==> src/rtl/aeolus_loader_pkg.sv <==
// Shared types and constants for the Aeolus program loader.
// Holds the loader state encoding, the default frame marker and the opcode geometry.
package aeolus_loader_pkg;

    localparam int OPCODE_WIDTH = 4;
    localparam int NIBBLES_PER_BYTE = 8 / OPCODE_WIDTH;
    localparam logic [7:0] DEFAULT_SYNC_BYTE = 8'hA5;

    typedef enum logic [2:0] {
        HUNT,
        LEN,
        DATA,
        WRLO,
        CHECK,
        DONE
    } loader_state_t;

    // A length byte of zero encodes a full 256-opcode frame.
    function automatic logic [8:0] opcode_count(input logic [7:0] len);
        return (len == 8'd0) ? 9'd256 : {1'b0, len};
    endfunction

endpackage

==> src/rtl/loader_timeout.sv <==
// Idle-cycle counter for the loader; restarts on demand and flags when the
// next idle edge would be the TIMEOUT_CYCLES-th one since the last restart.
module loader_timeout #(
    parameter int TIMEOUT_CYCLES = 1024
) (
    input  logic clk,
    input  logic reset,
    input  logic run,
    input  logic restart,
    output logic terminal
);

    localparam int CW = $clog2(TIMEOUT_CYCLES + 1);
    localparam logic [CW-1:0] LAST_COUNT = CW'(TIMEOUT_CYCLES - 1);

    logic [CW-1:0] count_reg;

    always_ff @(posedge clk) begin
        if (!reset || restart || !run) begin
            count_reg <= '0;
        end else if (count_reg != LAST_COUNT) begin
            count_reg <= count_reg + CW'(1);
        end
    end

    // Saturating count means the flag holds until the owner restarts or stops us.
    assign terminal = run && !restart && (count_reg == LAST_COUNT);

endmodule

==> src/rtl/program_loader.sv <==
// Frame receiver that unpacks opcode nibbles into program memory and holds
// the CPU in reset until a checksum-verified frame has been loaded.
module program_loader
    import aeolus_loader_pkg::*;
#(
    parameter logic [7:0] SYNC_BYTE      = DEFAULT_SYNC_BYTE,
    parameter int         ADDR_WIDTH     = 8,
    parameter int         TIMEOUT_CYCLES = 1024
) (
    input  logic                    clk,
    input  logic                    reset,
    input  logic                    inValid,
    input  logic [7:0]              inData,
    output logic                    inReady,
    output logic                    wrEn,
    output logic [ADDR_WIDTH-1:0]   wrAddr,
    output logic [OPCODE_WIDTH-1:0] wrData,
    output logic                    cpuHold,
    output logic                    done,
    output logic                    error
);

    loader_state_t             state_reg;
    logic [ADDR_WIDTH-1:0]     addr_reg;
    logic [8:0]                remain_reg;
    logic [7:0]                chk_reg;
    logic [OPCODE_WIDTH-1:0]   lo_reg;
    logic                      wr_en_reg;
    logic [ADDR_WIDTH-1:0]     wr_addr_reg;
    logic [OPCODE_WIDTH-1:0]   wr_data_reg;
    logic                      cpu_hold_reg;
    logic                      done_reg;
    logic                      error_reg;

    logic                      transfer;
    logic                      is_sync;
    logic                      to_run;
    logic                      to_terminal;
    logic                      timed_out;
    logic [OPCODE_WIDTH-1:0]   in_nibble [NIBBLES_PER_BYTE];

    // Index 0 is the high nibble, which always lands on the even address.
    generate
        for (genvar gi = 0; gi < NIBBLES_PER_BYTE; gi++) begin : g_unpack
            assign in_nibble[gi] = inData[7 - gi*OPCODE_WIDTH -: OPCODE_WIDTH];
        end
    endgenerate

    assign inReady  = (state_reg != WRLO);
    assign transfer = inValid && inReady;
    assign is_sync  = (inData == SYNC_BYTE);

    // WRLO keeps the counter alive so the idle span includes the low-nibble cycle,
    // but expiry is only honoured where abandoning the frame is safe.
    assign to_run    = (state_reg inside {LEN, DATA, WRLO, CHECK});
    assign timed_out = to_terminal && !transfer && (state_reg inside {LEN, DATA, CHECK});

    loader_timeout #(
        .TIMEOUT_CYCLES (TIMEOUT_CYCLES)
    ) u_timeout (
        .clk      (clk),
        .reset    (reset),
        .run      (to_run),
        .restart  (transfer),
        .terminal (to_terminal)
    );

    always_ff @(posedge clk) begin
        if (!reset) begin
            state_reg    <= HUNT;
            addr_reg     <= '0;
            remain_reg   <= '0;
            chk_reg      <= '0;
            lo_reg       <= '0;
            wr_en_reg    <= 1'b0;
            wr_addr_reg  <= '0;
            wr_data_reg  <= '0;
            cpu_hold_reg <= 1'b1;
            done_reg     <= 1'b0;
            error_reg    <= 1'b0;
        end else begin
            wr_en_reg <= 1'b0;
            case (state_reg)
                HUNT: begin
                    if (transfer && is_sync) begin
                        state_reg <= LEN;
                        done_reg  <= 1'b0;
                        error_reg <= 1'b0;
                    end
                end
                LEN: begin
                    if (timed_out) begin
                        error_reg <= 1'b1;
                        state_reg <= HUNT;
                    end else if (transfer) begin
                        remain_reg <= opcode_count(inData);
                        addr_reg   <= '0;
                        chk_reg    <= '0;
                        state_reg  <= DATA;
                    end
                end
                DATA: begin
                    if (timed_out) begin
                        error_reg <= 1'b1;
                        state_reg <= HUNT;
                    end else if (transfer) begin
                        wr_en_reg   <= 1'b1;
                        wr_addr_reg <= addr_reg;
                        wr_data_reg <= in_nibble[0];
                        lo_reg      <= in_nibble[1];
                        addr_reg    <= addr_reg + ADDR_WIDTH'(1);
                        chk_reg     <= chk_reg ^ inData;
                        remain_reg  <= remain_reg - 9'd1;
                        state_reg   <= (remain_reg > 9'd1) ? WRLO : CHECK;
                    end
                end
                WRLO: begin
                    wr_en_reg   <= 1'b1;
                    wr_addr_reg <= addr_reg;
                    wr_data_reg <= lo_reg;
                    addr_reg    <= addr_reg + ADDR_WIDTH'(1);
                    remain_reg  <= remain_reg - 9'd1;
                    state_reg   <= (remain_reg > 9'd1) ? DATA : CHECK;
                end
                CHECK: begin
                    if (timed_out) begin
                        error_reg <= 1'b1;
                        state_reg <= HUNT;
                    end else if (transfer) begin
                        if (inData == chk_reg) begin
                            done_reg     <= 1'b1;
                            cpu_hold_reg <= 1'b0;
                            state_reg    <= DONE;
                        end else begin
                            error_reg <= 1'b1;
                            state_reg <= HUNT;
                        end
                    end
                end
                DONE: begin
                    if (transfer && is_sync) begin
                        cpu_hold_reg <= 1'b1;
                        done_reg     <= 1'b0;
                        error_reg    <= 1'b0;
                        state_reg    <= LEN;
                    end
                end
                default: begin
                    state_reg <= HUNT;
                end
            endcase
        end
    end

    assign wrEn    = wr_en_reg;
    assign wrAddr  = wr_addr_reg;
    assign wrData  = wr_data_reg;
    assign cpuHold = cpu_hold_reg;
    assign done    = done_reg;
    assign error   = error_reg;

endmodule

==> config.mk <==
export PLATFORM = asap7
export DESIGN_NAME = program_loader
export DESIGN_NICKNAME = d
export VERILOG_FILES = /design/src/rtl/aeolus_loader_pkg.sv /design/src/rtl/loader_timeout.sv /design/src/rtl/program_loader.sv
export SDC_FILE = /design/constraint.sdc
export NUM_CORES = 1
export LEC_CHECK = 0
export ABC_AREA = 1
export BUFFER_PORTS_ARGS = -buffer_cell BUFx2_ASAP7_75t_R
export CORE_MARGIN = 0.5
export CORE_UTILIZATION = 50
export CORNER = WC
export CTS_CLUSTER_DIAMETER = 8
export DETAILED_ROUTE_END_ITERATION = 10
export GPL_TIMING_DRIVEN = 0
export PLACE_DENSITY = 0.81
export SLEW_MARGIN = 10
export SYNTH_ARGS = -nofsm -noshare
export SYNTH_HDL_FRONTEND = slang
export SYNTH_SLANG_ARGS = --single-unit
==> constraint.sdc <==
# times in ps, capacitances in fF
create_clock -name clk -period 463 [get_ports clk]
set_input_delay 23.15 -clock clk [delete_from_list [all_inputs] [get_ports clk]]
set_output_delay 23.15 -clock clk [all_outputs]
set_load 0.5 [all_outputs]
==> results of run 1 <==
## layer usage
metal	global-route usage [%]	vias up	wire length (µm)
M1	-	1462	-
M2	21.21	1867	362
M3	18.40	164	436
M4	3.113	22	72
M5	2.672	0	16
M6	0	0	0
M7	0	-	0
## kinds of logic after synthesis
family	count (synthesis)	share of synthesized area, %
AOI/OAI and AO/OA	130	27.79
xor gates and xnor gates	13	4.157
buffers and inverters	74	9.041
DFF	59	34.30
and+or+nand+nor	134	24.71
## worst max-delay path, cell delays in order, from the launching register on
cell,delay (ps)
DFFHQNx2,130
BUFx2,50
NOR2x2,30
NAND2x2,34
INVx4,18
AO21x2,50
INVx3,22
BUFx6f,34
AO21x1,37
AOI21x1,19
## where the power goes
group	internal, µW	switching (µW)
registers	132	7.75
clock network	42.0	46.7
logic	52.8	61.2
total	227	116
## path summary, 6_finish.rpt
kind	from	endpoint	slack, ps	depth (start not counted)
setup / recovery	state_reg[1]	wrAddr[1]	13	9
hold / removal	inData[0]	lo_reg[0]	11	3
setup reg to reg	state_reg[1]	wrAddr[1]	13	9
hold reg to reg	lo_reg[1]	lo_reg[1]	77	1
## cell usage after synthesis
cell,n
INVx4,1
NAND2x1,42
NAND2x2,3
AOI211x1,2
AND3x1,17
INVx1,50
XNOR2x2,9
BUFx6f,1
NAND3x1,3
NOR2x2,1
OA21x2,31
OAI21x1,17
AO21x2,1
OA22x2,1
AND4x1,4
AND2x2,21
DFFHQNx1,59
AOI21x1,30
OA211x2,5
BUFx3,1
OR3x1,1
XOR2x2,4
NOR3x1,2
OR4x1,1
INVx8,1
INVx3,2
BUFx4f,2
AO22x1,8
BUFx2,11
INVx2,3
OR2x2,1
AO21x1,35
BUFx12f,2
NOR2x1,38
## per-stage QoR
step                      hold slack [ps]  total power [µW]
after floorplan                     53.90             240.6
after global placement              77.51             254.1
after detailed placement            78.38             255.4
after CTS                           8.916             341.5
after global routing                2.158             355.0
final                               11.19             343.7
## area by class of cell
class / count / area, µm² / area share (%)
multi-input cells: 277 / 28.47 / 49.19
plain buffers: 17 / 1.823 / 3.149
well taps: 72 / 2.100 / 3.627
clock inverters: 4 / 0.3499 / 0.6045
repair buffers: 51 / 3.820 / 6.599
inverters: 57 / 2.770 / 4.786
clock buffers: 12 / 1.327 / 2.292
flip-flops and latches: 59 / 17.22 / 29.75
## placed cells by master, fill, tap and decap left out, drive strengths merged
| cell | synthesis | final |
|---|---|---|
| AOI21 | 30 | 30 |
| AND2 | 21 | 21 |
| AO21 | 36 | 36 |
| OA211 | 5 | 5 |
| XOR2 | 4 | 4 |
| AO22 | 8 | 8 |
| NOR2 | 39 | 39 |
| BUF | 17 | 80 |
| NOR3 | 2 | 2 |
| NAND3 | 3 | 3 |
| AND4 | 4 | 4 |
| NAND2 | 45 | 45 |
| OR3 | 1 | 1 |
| AND3 | 17 | 17 |
| OAI21 | 17 | 17 |
| XNOR2 | 9 | 9 |
| DFFHQN | 59 | 59 |
| OA22 | 1 | 1 |
| INV | 57 | 61 |
| OA21 | 31 | 31 |
| AOI211 | 2 | 2 |
| OR4 | 1 | 1 |
| OR2 | 1 | 1 |
## repair_timing
action,in CTS,in global routing
pin swaps,2,5
setup buffers,3,14
endpoints found under the setup margin,23,21
hold endpoints to repair,7,1
hold buffers,6,1
resized for setup,3,3
==> impl_metrics.yaml, run 1 <==
run_status:
  run_status: "completed"
drt:
  antenna_left: 0
  wl_um: 888
  initialDrtViolationCount: 90
  dr.pass1.iters: 4
  wire_per_inst_um: 1.617
  vias_per_cell: 6.403
  drc: 0
  vias: 3515
sta:
  fin_setup_tns_ps: 0
  min_period_ps: 449.6
  final-setup-viol-count: 0
  slew_violations: 0
  max_slew.worst_pin.slew_ps: 101.7
  relSlewSlack_pct: 68.21
  fin_crit_sh_pct: 97.10
  hold_violations: 0
  fmax_mhz: 2224
  rsz0062_at_grt: "no"
  fin_skew_ps: 9.549
  finalWorstSetupSlack_ps: 13.42
cts:
  cts_inserted_buffers: 9
  clockBufferDepth: 2
  clk-insertion-delay-late_ps: 97
  cts_sinks: 59
  cts-htree-levels: 3
  clock-root-buffer: "BUFx2"
  path_clk_slew_ps: 51
  cts_tree: "done"
floorplanning:
  ioPinCount: 28
  die_h_um: 11.02
  core_area_um2: 96.58
  num_rows: 36
  initial_utilization_pct: 51.93
  fp.dieW_um: 11.02
  die_area_um2: 121.3
critical_path:
  arrival_ps: 524
  worstSetupStartpointType: "flip-flop"
  critPathKind: "reg2reg"
  worstPathMaxFanout: 10
  end_kind: "flip-flop"
  required_ps: 537
finish:
  design_area_um2: 57.88
  drive_above_1_share_pct: 35.85
  area_growth_pct: 15.41
  stdcell_count: 549
  largest_register_ffs: 11
  insertedDiodeCount: 0
  num-nets-final: 483
  nFillCells: 532
  fin_util_pct: 59.93
synthesis:
  syn_inst: 410
  syn_area_per_cell_um2: 0.1223
  yosysTopAreaCell: "DFFHQNx1"
  ys_types: 34
  synth.yosys.seq_area_share_pct: 34.30
  synth_top_area_share_pct: 34.30
  syn_area_um2: 50.16
  synth-warning-count: 1
  synthesis.nets: 421
  synth-seq-cells: 59
  yosys-top-cells-area: "DFFHQNx1 34%, NAND2x1 7.3%, AOI21x1 7.0%"
pwr:
  p_per_area_mw_per_mm2: 5937
  peakVddDrop_v: 0.002029
  p_leak_uw: 0.7942
global_routing:
  track_usage_pct: 9.315
  grt_pass1_wl_um: 1451
  globalRouteOverflowTotal: 0
  first_global_vias: 3325
  grt_max_degree: 12
worst_hold_path:
  hold_path.class: "in2reg"
placed_design:
  place_area_um2: 54.22
  dp.cells: 509
  portBuffers: 27
  hpwlAfterDp_um: 658.3
  place.gp.congestion: 0.5302
  pre_cts_ws_ps: -26.08
flow_run:
  cap_violations: 0
(Power assumes the default switching activity.)
==> inputs of run 2 (changes only) <==
--- a/config.mk
+++ b/config.mk
@@ -13,7 +13,7 @@
 export CTS_CLUSTER_DIAMETER = 8
 export DETAILED_ROUTE_END_ITERATION = 10
 export GPL_TIMING_DRIVEN = 0
-export PLACE_DENSITY = 0.81
+export PLACE_DENSITY = 0.78
 export SLEW_MARGIN = 10
 export SYNTH_ARGS = -nofsm -noshare
 export SYNTH_HDL_FRONTEND = slang
==> constraint.sdc (replaced) <==
# times in ps, capacitances in fF
create_clock -name clk -period 500 [get_ports clk]
set_input_delay 25 -clock clk [delete_from_list [all_inputs] [get_ports clk]]
set_output_delay 25 -clock clk [all_outputs]
set_load 0.5 [all_outputs]
==> impl_metrics.yaml, run 2 (synthesis gave the netlist of run 1 again) <==
cts:
  cts-htree-levels: 3
  clock-root-buffer: "BUFx2"
  cts_sinks: 59
  cts_tree: "done"
  clockBufferDepth: 2
  cts_inserted_buffers: 9
  path_clk_slew_ps: 48
  clk-insertion-delay-late_ps: 95
  cts_setup_buffers: 0
critical_path:
  slowest_stage: "DFFHQNx2"
  end_kind: "flip-flop"
  crit_buf_inv: 2
  arrival_ps: 551
  reg2reg_from: "state_reg[1]"
  critPathKind: "reg2reg"
  worstSetupStartpointType: "flip-flop"
  path_cells: "INVx3 -> NAND2x2 -> OAI21x1 -> NAND2x1 -> NOR2x1 -> INVx1 -> AO21x1 -> AOI21x1"
  worst-r2r-cell-count: 8
  worstReg2RegEnd: "u_timeout.count_reg[6]"
  max_stage_delay_ps: 134
  startpoint: "state_reg[1]"
  rrSetupSlack_ps: 19
  critPathCapture: "u_timeout.count_reg[6]"
  worstPathMaxFanout: 7
  cp_num_cells: 8
  path_delay_family: "flip-flops"
  required_ps: 570
finish:
  drive_above_1_share_pct: 32.90
  num-nets-final: 465
  area_growth_pct: 12.50
  final_common_cell: "DFFHQNx1"
  largest_register_ffs: 11
  insertedDiodeCount: 0
  mostFrequentLayoutCells: "58 x DFFHQNx1, 54 x BUFx2, 50 x INVx1"
placed_design:
  place.gp.congestion: 0.5130
  pre_cts_ws_ps: 11.52
  portBuffers: 27
  hpwlAfterDp_um: 634.5
floorplanning:
  die_area_um2: 121.3
  ioPinCount: 28
  num_rows: 36
  die_h_um: 11.02
  fp.dieW_um: 11.02
  core_area_um2: 96.58
  initial_utilization_pct: 51.93
global_routing:
  grt_pass1_wl_um: 1419
  first_global_vias: 3219
  track_usage_pct: 9.035
  globalRouteOverflowTotal: 0
  grt_max_degree: 11
drt:
  wl_um: 840
  drt-m2-wl_um: 361
  dr.pass1.iters: 2
  m4_length_um: 60
  antenna_left: 0
  vias_per_cell: 6.431
  wire_per_inst_um: 1.582
  drc: 0
  vias: 3415
  m3WireLength_um: 402
  initialDrtViolationCount: 56
sta:
  slew_violations: 0
  fin_skew_ps: 8.649
  final-setup-viol-count: 0
  relSlewSlack_pct: 70.11
  finalWorstSetupSlack_ps: 19.14
  rsz0062_at_grt: "no"
  fin_setup_tns_ps: 0
  fmax_mhz: 2080
  min_period_ps: 480.9
  max_slew.worst_pin.slew_ps: 95.64
  fin_crit_sh_pct: 96.17
  hold_slack_ps: 13.31
  hold_violations: 0
worst_hold_path:
  hold_path.class: "in2reg"
pwr:
  fin_total_pwr_uw: 318.8
  p_per_area_mw_per_mm2: 5650
  p_leak_uw: 0.7554
  peakVddDrop_v: 0.002040
flow_run:
  cap_violations: 0
run_status:
  run_status: "completed"
[run 2: changes by cell type in the layout (fill, tap and decap cells not counted), sizes merged]
cell,delta
BUF,-16
INV,-2
[run 2: stage by stage]
step	std cells	cell area, µm²	utilization [%]
floorplan	410	50.16	-
global placement	509	54.22	56.14
detailed placement	509	54.22	56.14
CTS	531	56.41	58.41
global route	531	56.42	58.42
finish	531	56.42	58.42
[run 2: worst reg2reg max path, stage by stage, from the launching register on]
cell      delay, ps
DFFHQNx2        134
INVx3            42
NAND2x2          34
OAI21x1          46
NAND2x1          32
NOR2x1           49
INVx1            55
AO21x1           47
AOI21x1          19
[run 2: layout make-up]
cell class	count	area (µm²)
Fill cell	508	40.15
Multi-Input combinational cell	277	28.42
Sequential cell	59	17.22
Inverter	57	2.741
Timing Repair Buffer	33	2.406
Tap cell	72	2.100
Buffer	17	1.793
Clock buffer	14	1.604
Clock inverter	2	0.1458
[run 2: worst min path at each step]
stage                          from        end  slack [ps]  depth (start not counted)
final                       inValid    cpuHold          13                          4
after global routing      inData[0]  lo_reg[0]           8                          3
after CTS                   inValid    cpuHold          11                          4
after detailed placement  lo_reg[1]  lo_reg[1]          78                          1
after global placement         done       done          78                          1
after floorplan           inData[7]  wrData[3]          56                          3
[run 2: layer usage]
metal	track usage, %	vias up	part of all wire [%]
M1	-	1426	-
M7	0	-	0
M5	2.980	0	1.8
M6	0	0	0
M4	1.954	19	7.1
M3	17.69	141	48
M2	21.42	1829	43
[run 2: report_power, final]
part | internal, µW | switching, µW | leakage [µW]
logic | 46.8 | 55.4 | 0.576
registers | 123 | 7.28 | 0.150
clock network | 44.7 | 41.2 | 0.0295
total | 214 | 104 | 0.755
[run 2: what timing repair did]
action,CTS,global route
hold buffers,6,0
gates resized for setup,0,1
setup endpoints to repair,0,7
endpoints found under the hold margin,6,0
==> inputs of run 3 (changes only) <==
--- a/config.mk
+++ b/config.mk
@@ -8,12 +8,12 @@
 export ABC_AREA = 1
 export BUFFER_PORTS_ARGS = -buffer_cell BUFx2_ASAP7_75t_R
 export CORE_MARGIN = 0.5
-export CORE_UTILIZATION = 50
+export CORE_UTILIZATION = 25
 export CORNER = WC
 export CTS_CLUSTER_DIAMETER = 8
 export DETAILED_ROUTE_END_ITERATION = 10
 export GPL_TIMING_DRIVEN = 0
-export PLACE_DENSITY = 0.78
+export PLACE_DENSITY = 0.5
 export SLEW_MARGIN = 10
 export SYNTH_ARGS = -nofsm -noshare
 export SYNTH_HDL_FRONTEND = slang
==> impl_metrics.yaml, run 3 (synthesis gave the netlist of run 1 again) <==
run_status:
  run_status: "completed"
critical_path:
  slowest_stage: "DFFHQNx2"
  path_cells: "INVx3 -> NAND2x2 -> OAI21x1 -> NAND2x1 -> NOR2x1 -> INVx1 -> AO21x1 -> AOI21x1"
  max_stage_delay_ps: 130
  worstPathMaxFanout: 7
  critPathKind: "reg2reg"
  worstSetupStartpointType: "flip-flop"
  end_kind: "flip-flop"
  arrival_ps: 549
  required_ps: 569
  worst-r2r-cell-count: 8
floorplanning:
  num_rows: 52
  die_h_um: 15.16
  initial_utilization_pct: 25.35
  die_area_um2: 229.9
  core_area_um2: 197.9
  fp.dieW_um: 15.16
  ioPinCount: 28
pwr:
  peakVddDrop_v: 0.001879
  p_per_area_mw_per_mm2: 5625
  p_leak_uw: 0.7511
finish:
  fin_util_pct: 28.82
  drive_above_1_share_pct: 32.16
  mostFrequentLayoutCells: "58 x DFFHQNx1, 50 x INVx1, 42 x NAND2x1, 42 x BUFx2, 38 x NOR2x1"
  area_growth_pct: 13.69
  insertedDiodeCount: 0
  design_area_um2: 57.02
  largest_register_ffs: 11
  num-nets-final: 460
  final_common_cell: "DFFHQNx1"
cts:
  clk-insertion-delay-late_ps: 90
  path_clk_slew_ps: 32
  cts-htree-levels: 3
  cts_tree: "done"
  cts_sinks: 59
  clockBufferDepth: 2
  clock-root-buffer: "BUFx4"
  cts_inserted_buffers: 9
global_routing:
  use_m4_pct: 1.434
  grt_pass1_wl_um: 1558
  track_usage_pct: 5.494
  grt_max_degree: 11
  grt-busiest-layer: "M2"
  first_global_vias: 3278
  grt_use_m2_pct: 13.02
  globalRouteOverflowTotal: 0
  grt_util_m3_pct: 10.19
drt:
  initialDrtViolationCount: 52
  wl_um: 963
  drc: 0
  antenna_left: 0
  wire_per_inst_um: 1.726
  vias_per_cell: 6.140
  dr.pass1.iters: 3
  vias: 3426
sta:
  rsz0062_at_grt: "no"
  finalWorstSetupSlack_ps: 20.40
  fmax_mhz: 2085
  hold_violations: 0
  fin_skew_ps: 6.542
  fin_setup_tns_ps: 0
  relSlewSlack_pct: 69.34
  max_slew.worst_pin.slew_ps: 98.12
  fin_crit_sh_pct: 95.92
  slew_violations: 0
  final-setup-viol-count: 0
  min_period_ps: 479.6
worst_hold_path:
  hold_path.class: "in2reg"
  min_path_cells: 4
flow_run:
  cap_violations: 0
placed_design:
  portBuffers: 27
  place.gp.congestion: 0.5227
  place_area_um2: 55.16
  hpwlAfterDp_um: 732.7
  pre_cts_ws_ps: 8.119
[run 3: changes by cell type in the layout (fill, tap and decap cells not counted)]
cell    change
BUFx4       +9
BUFx2      -12
BUFx10      +1
INVx3       -2
BUFx24      -1
[run 3: layer usage]
| metal | wire [µm] | share of wire [%] |
|---|---|---|
| M7 | 0 | 0 |
| M6 | 0 | 0 |
| M5 | 30 | 3.1 |
| M4 | 44 | 4.6 |
| M3 | 445 | 46 |
| M2 | 442 | 46 |
[run 3: power breakdown]
| part | total [µW] | internal, µW | switching (µW) |
|---|---|---|---|
| Sequential | 131 | 123 | 7.17 |
| Clock | 87.9 | 48.4 | 39.4 |
| Combinational | 102 | 46.4 | 55.3 |
| Total | 321 | 218 | 102 |
[run 3: timing repair]
item,in CTS,in global routing
hold buffers,1,0
setup endpoints to repair,0,14
gates resized for setup,0,1
setup buffers,0,0
endpoints found under the hold margin,1,0
[run 3: stage by stage]
step,instances,power [µW],hold WS [ps]
2_1_floorplan,410,222.9,55.75
3_3_place_gp,541,237.4,78.50
3_5_place_dp,541,237.5,78.80
4_1_cts,558,323.0,0.9529
5_1_grt,558,332.9,0.9974
6_report,558,320.8,3.150
[run 3: final cells by class]
type | instances | area [µm²]
Sequential cell | 59 | 17.22
Multi-Input combinational cell | 277 | 28.42
Timing Repair Buffer | 28 | 2.041
Fill cell | 924 | 140.9
Tap cell | 104 | 3.033
Inverter | 57 | 2.741
Clock buffer | 16 | 1.779
Buffer | 17 | 1.793
[run 3: final timing paths]
check | startpoint | end | slack [ps]
worst max-delay path | state_reg[1] | u_timeout.count_reg[8] | 20
worst min-delay path | inData[7] | wrData[3] | 3
worst max register to register | state_reg[1] | u_timeout.count_reg[8] | 20
worst min register to register | done | done | 79
[run 3: worst max-delay path, delay by kind of cell (launching register included)]
kind	cells	cell delay, ps
buf+inv	2	97
compound gates	3	113
flops	1	130
simple gates	3	116
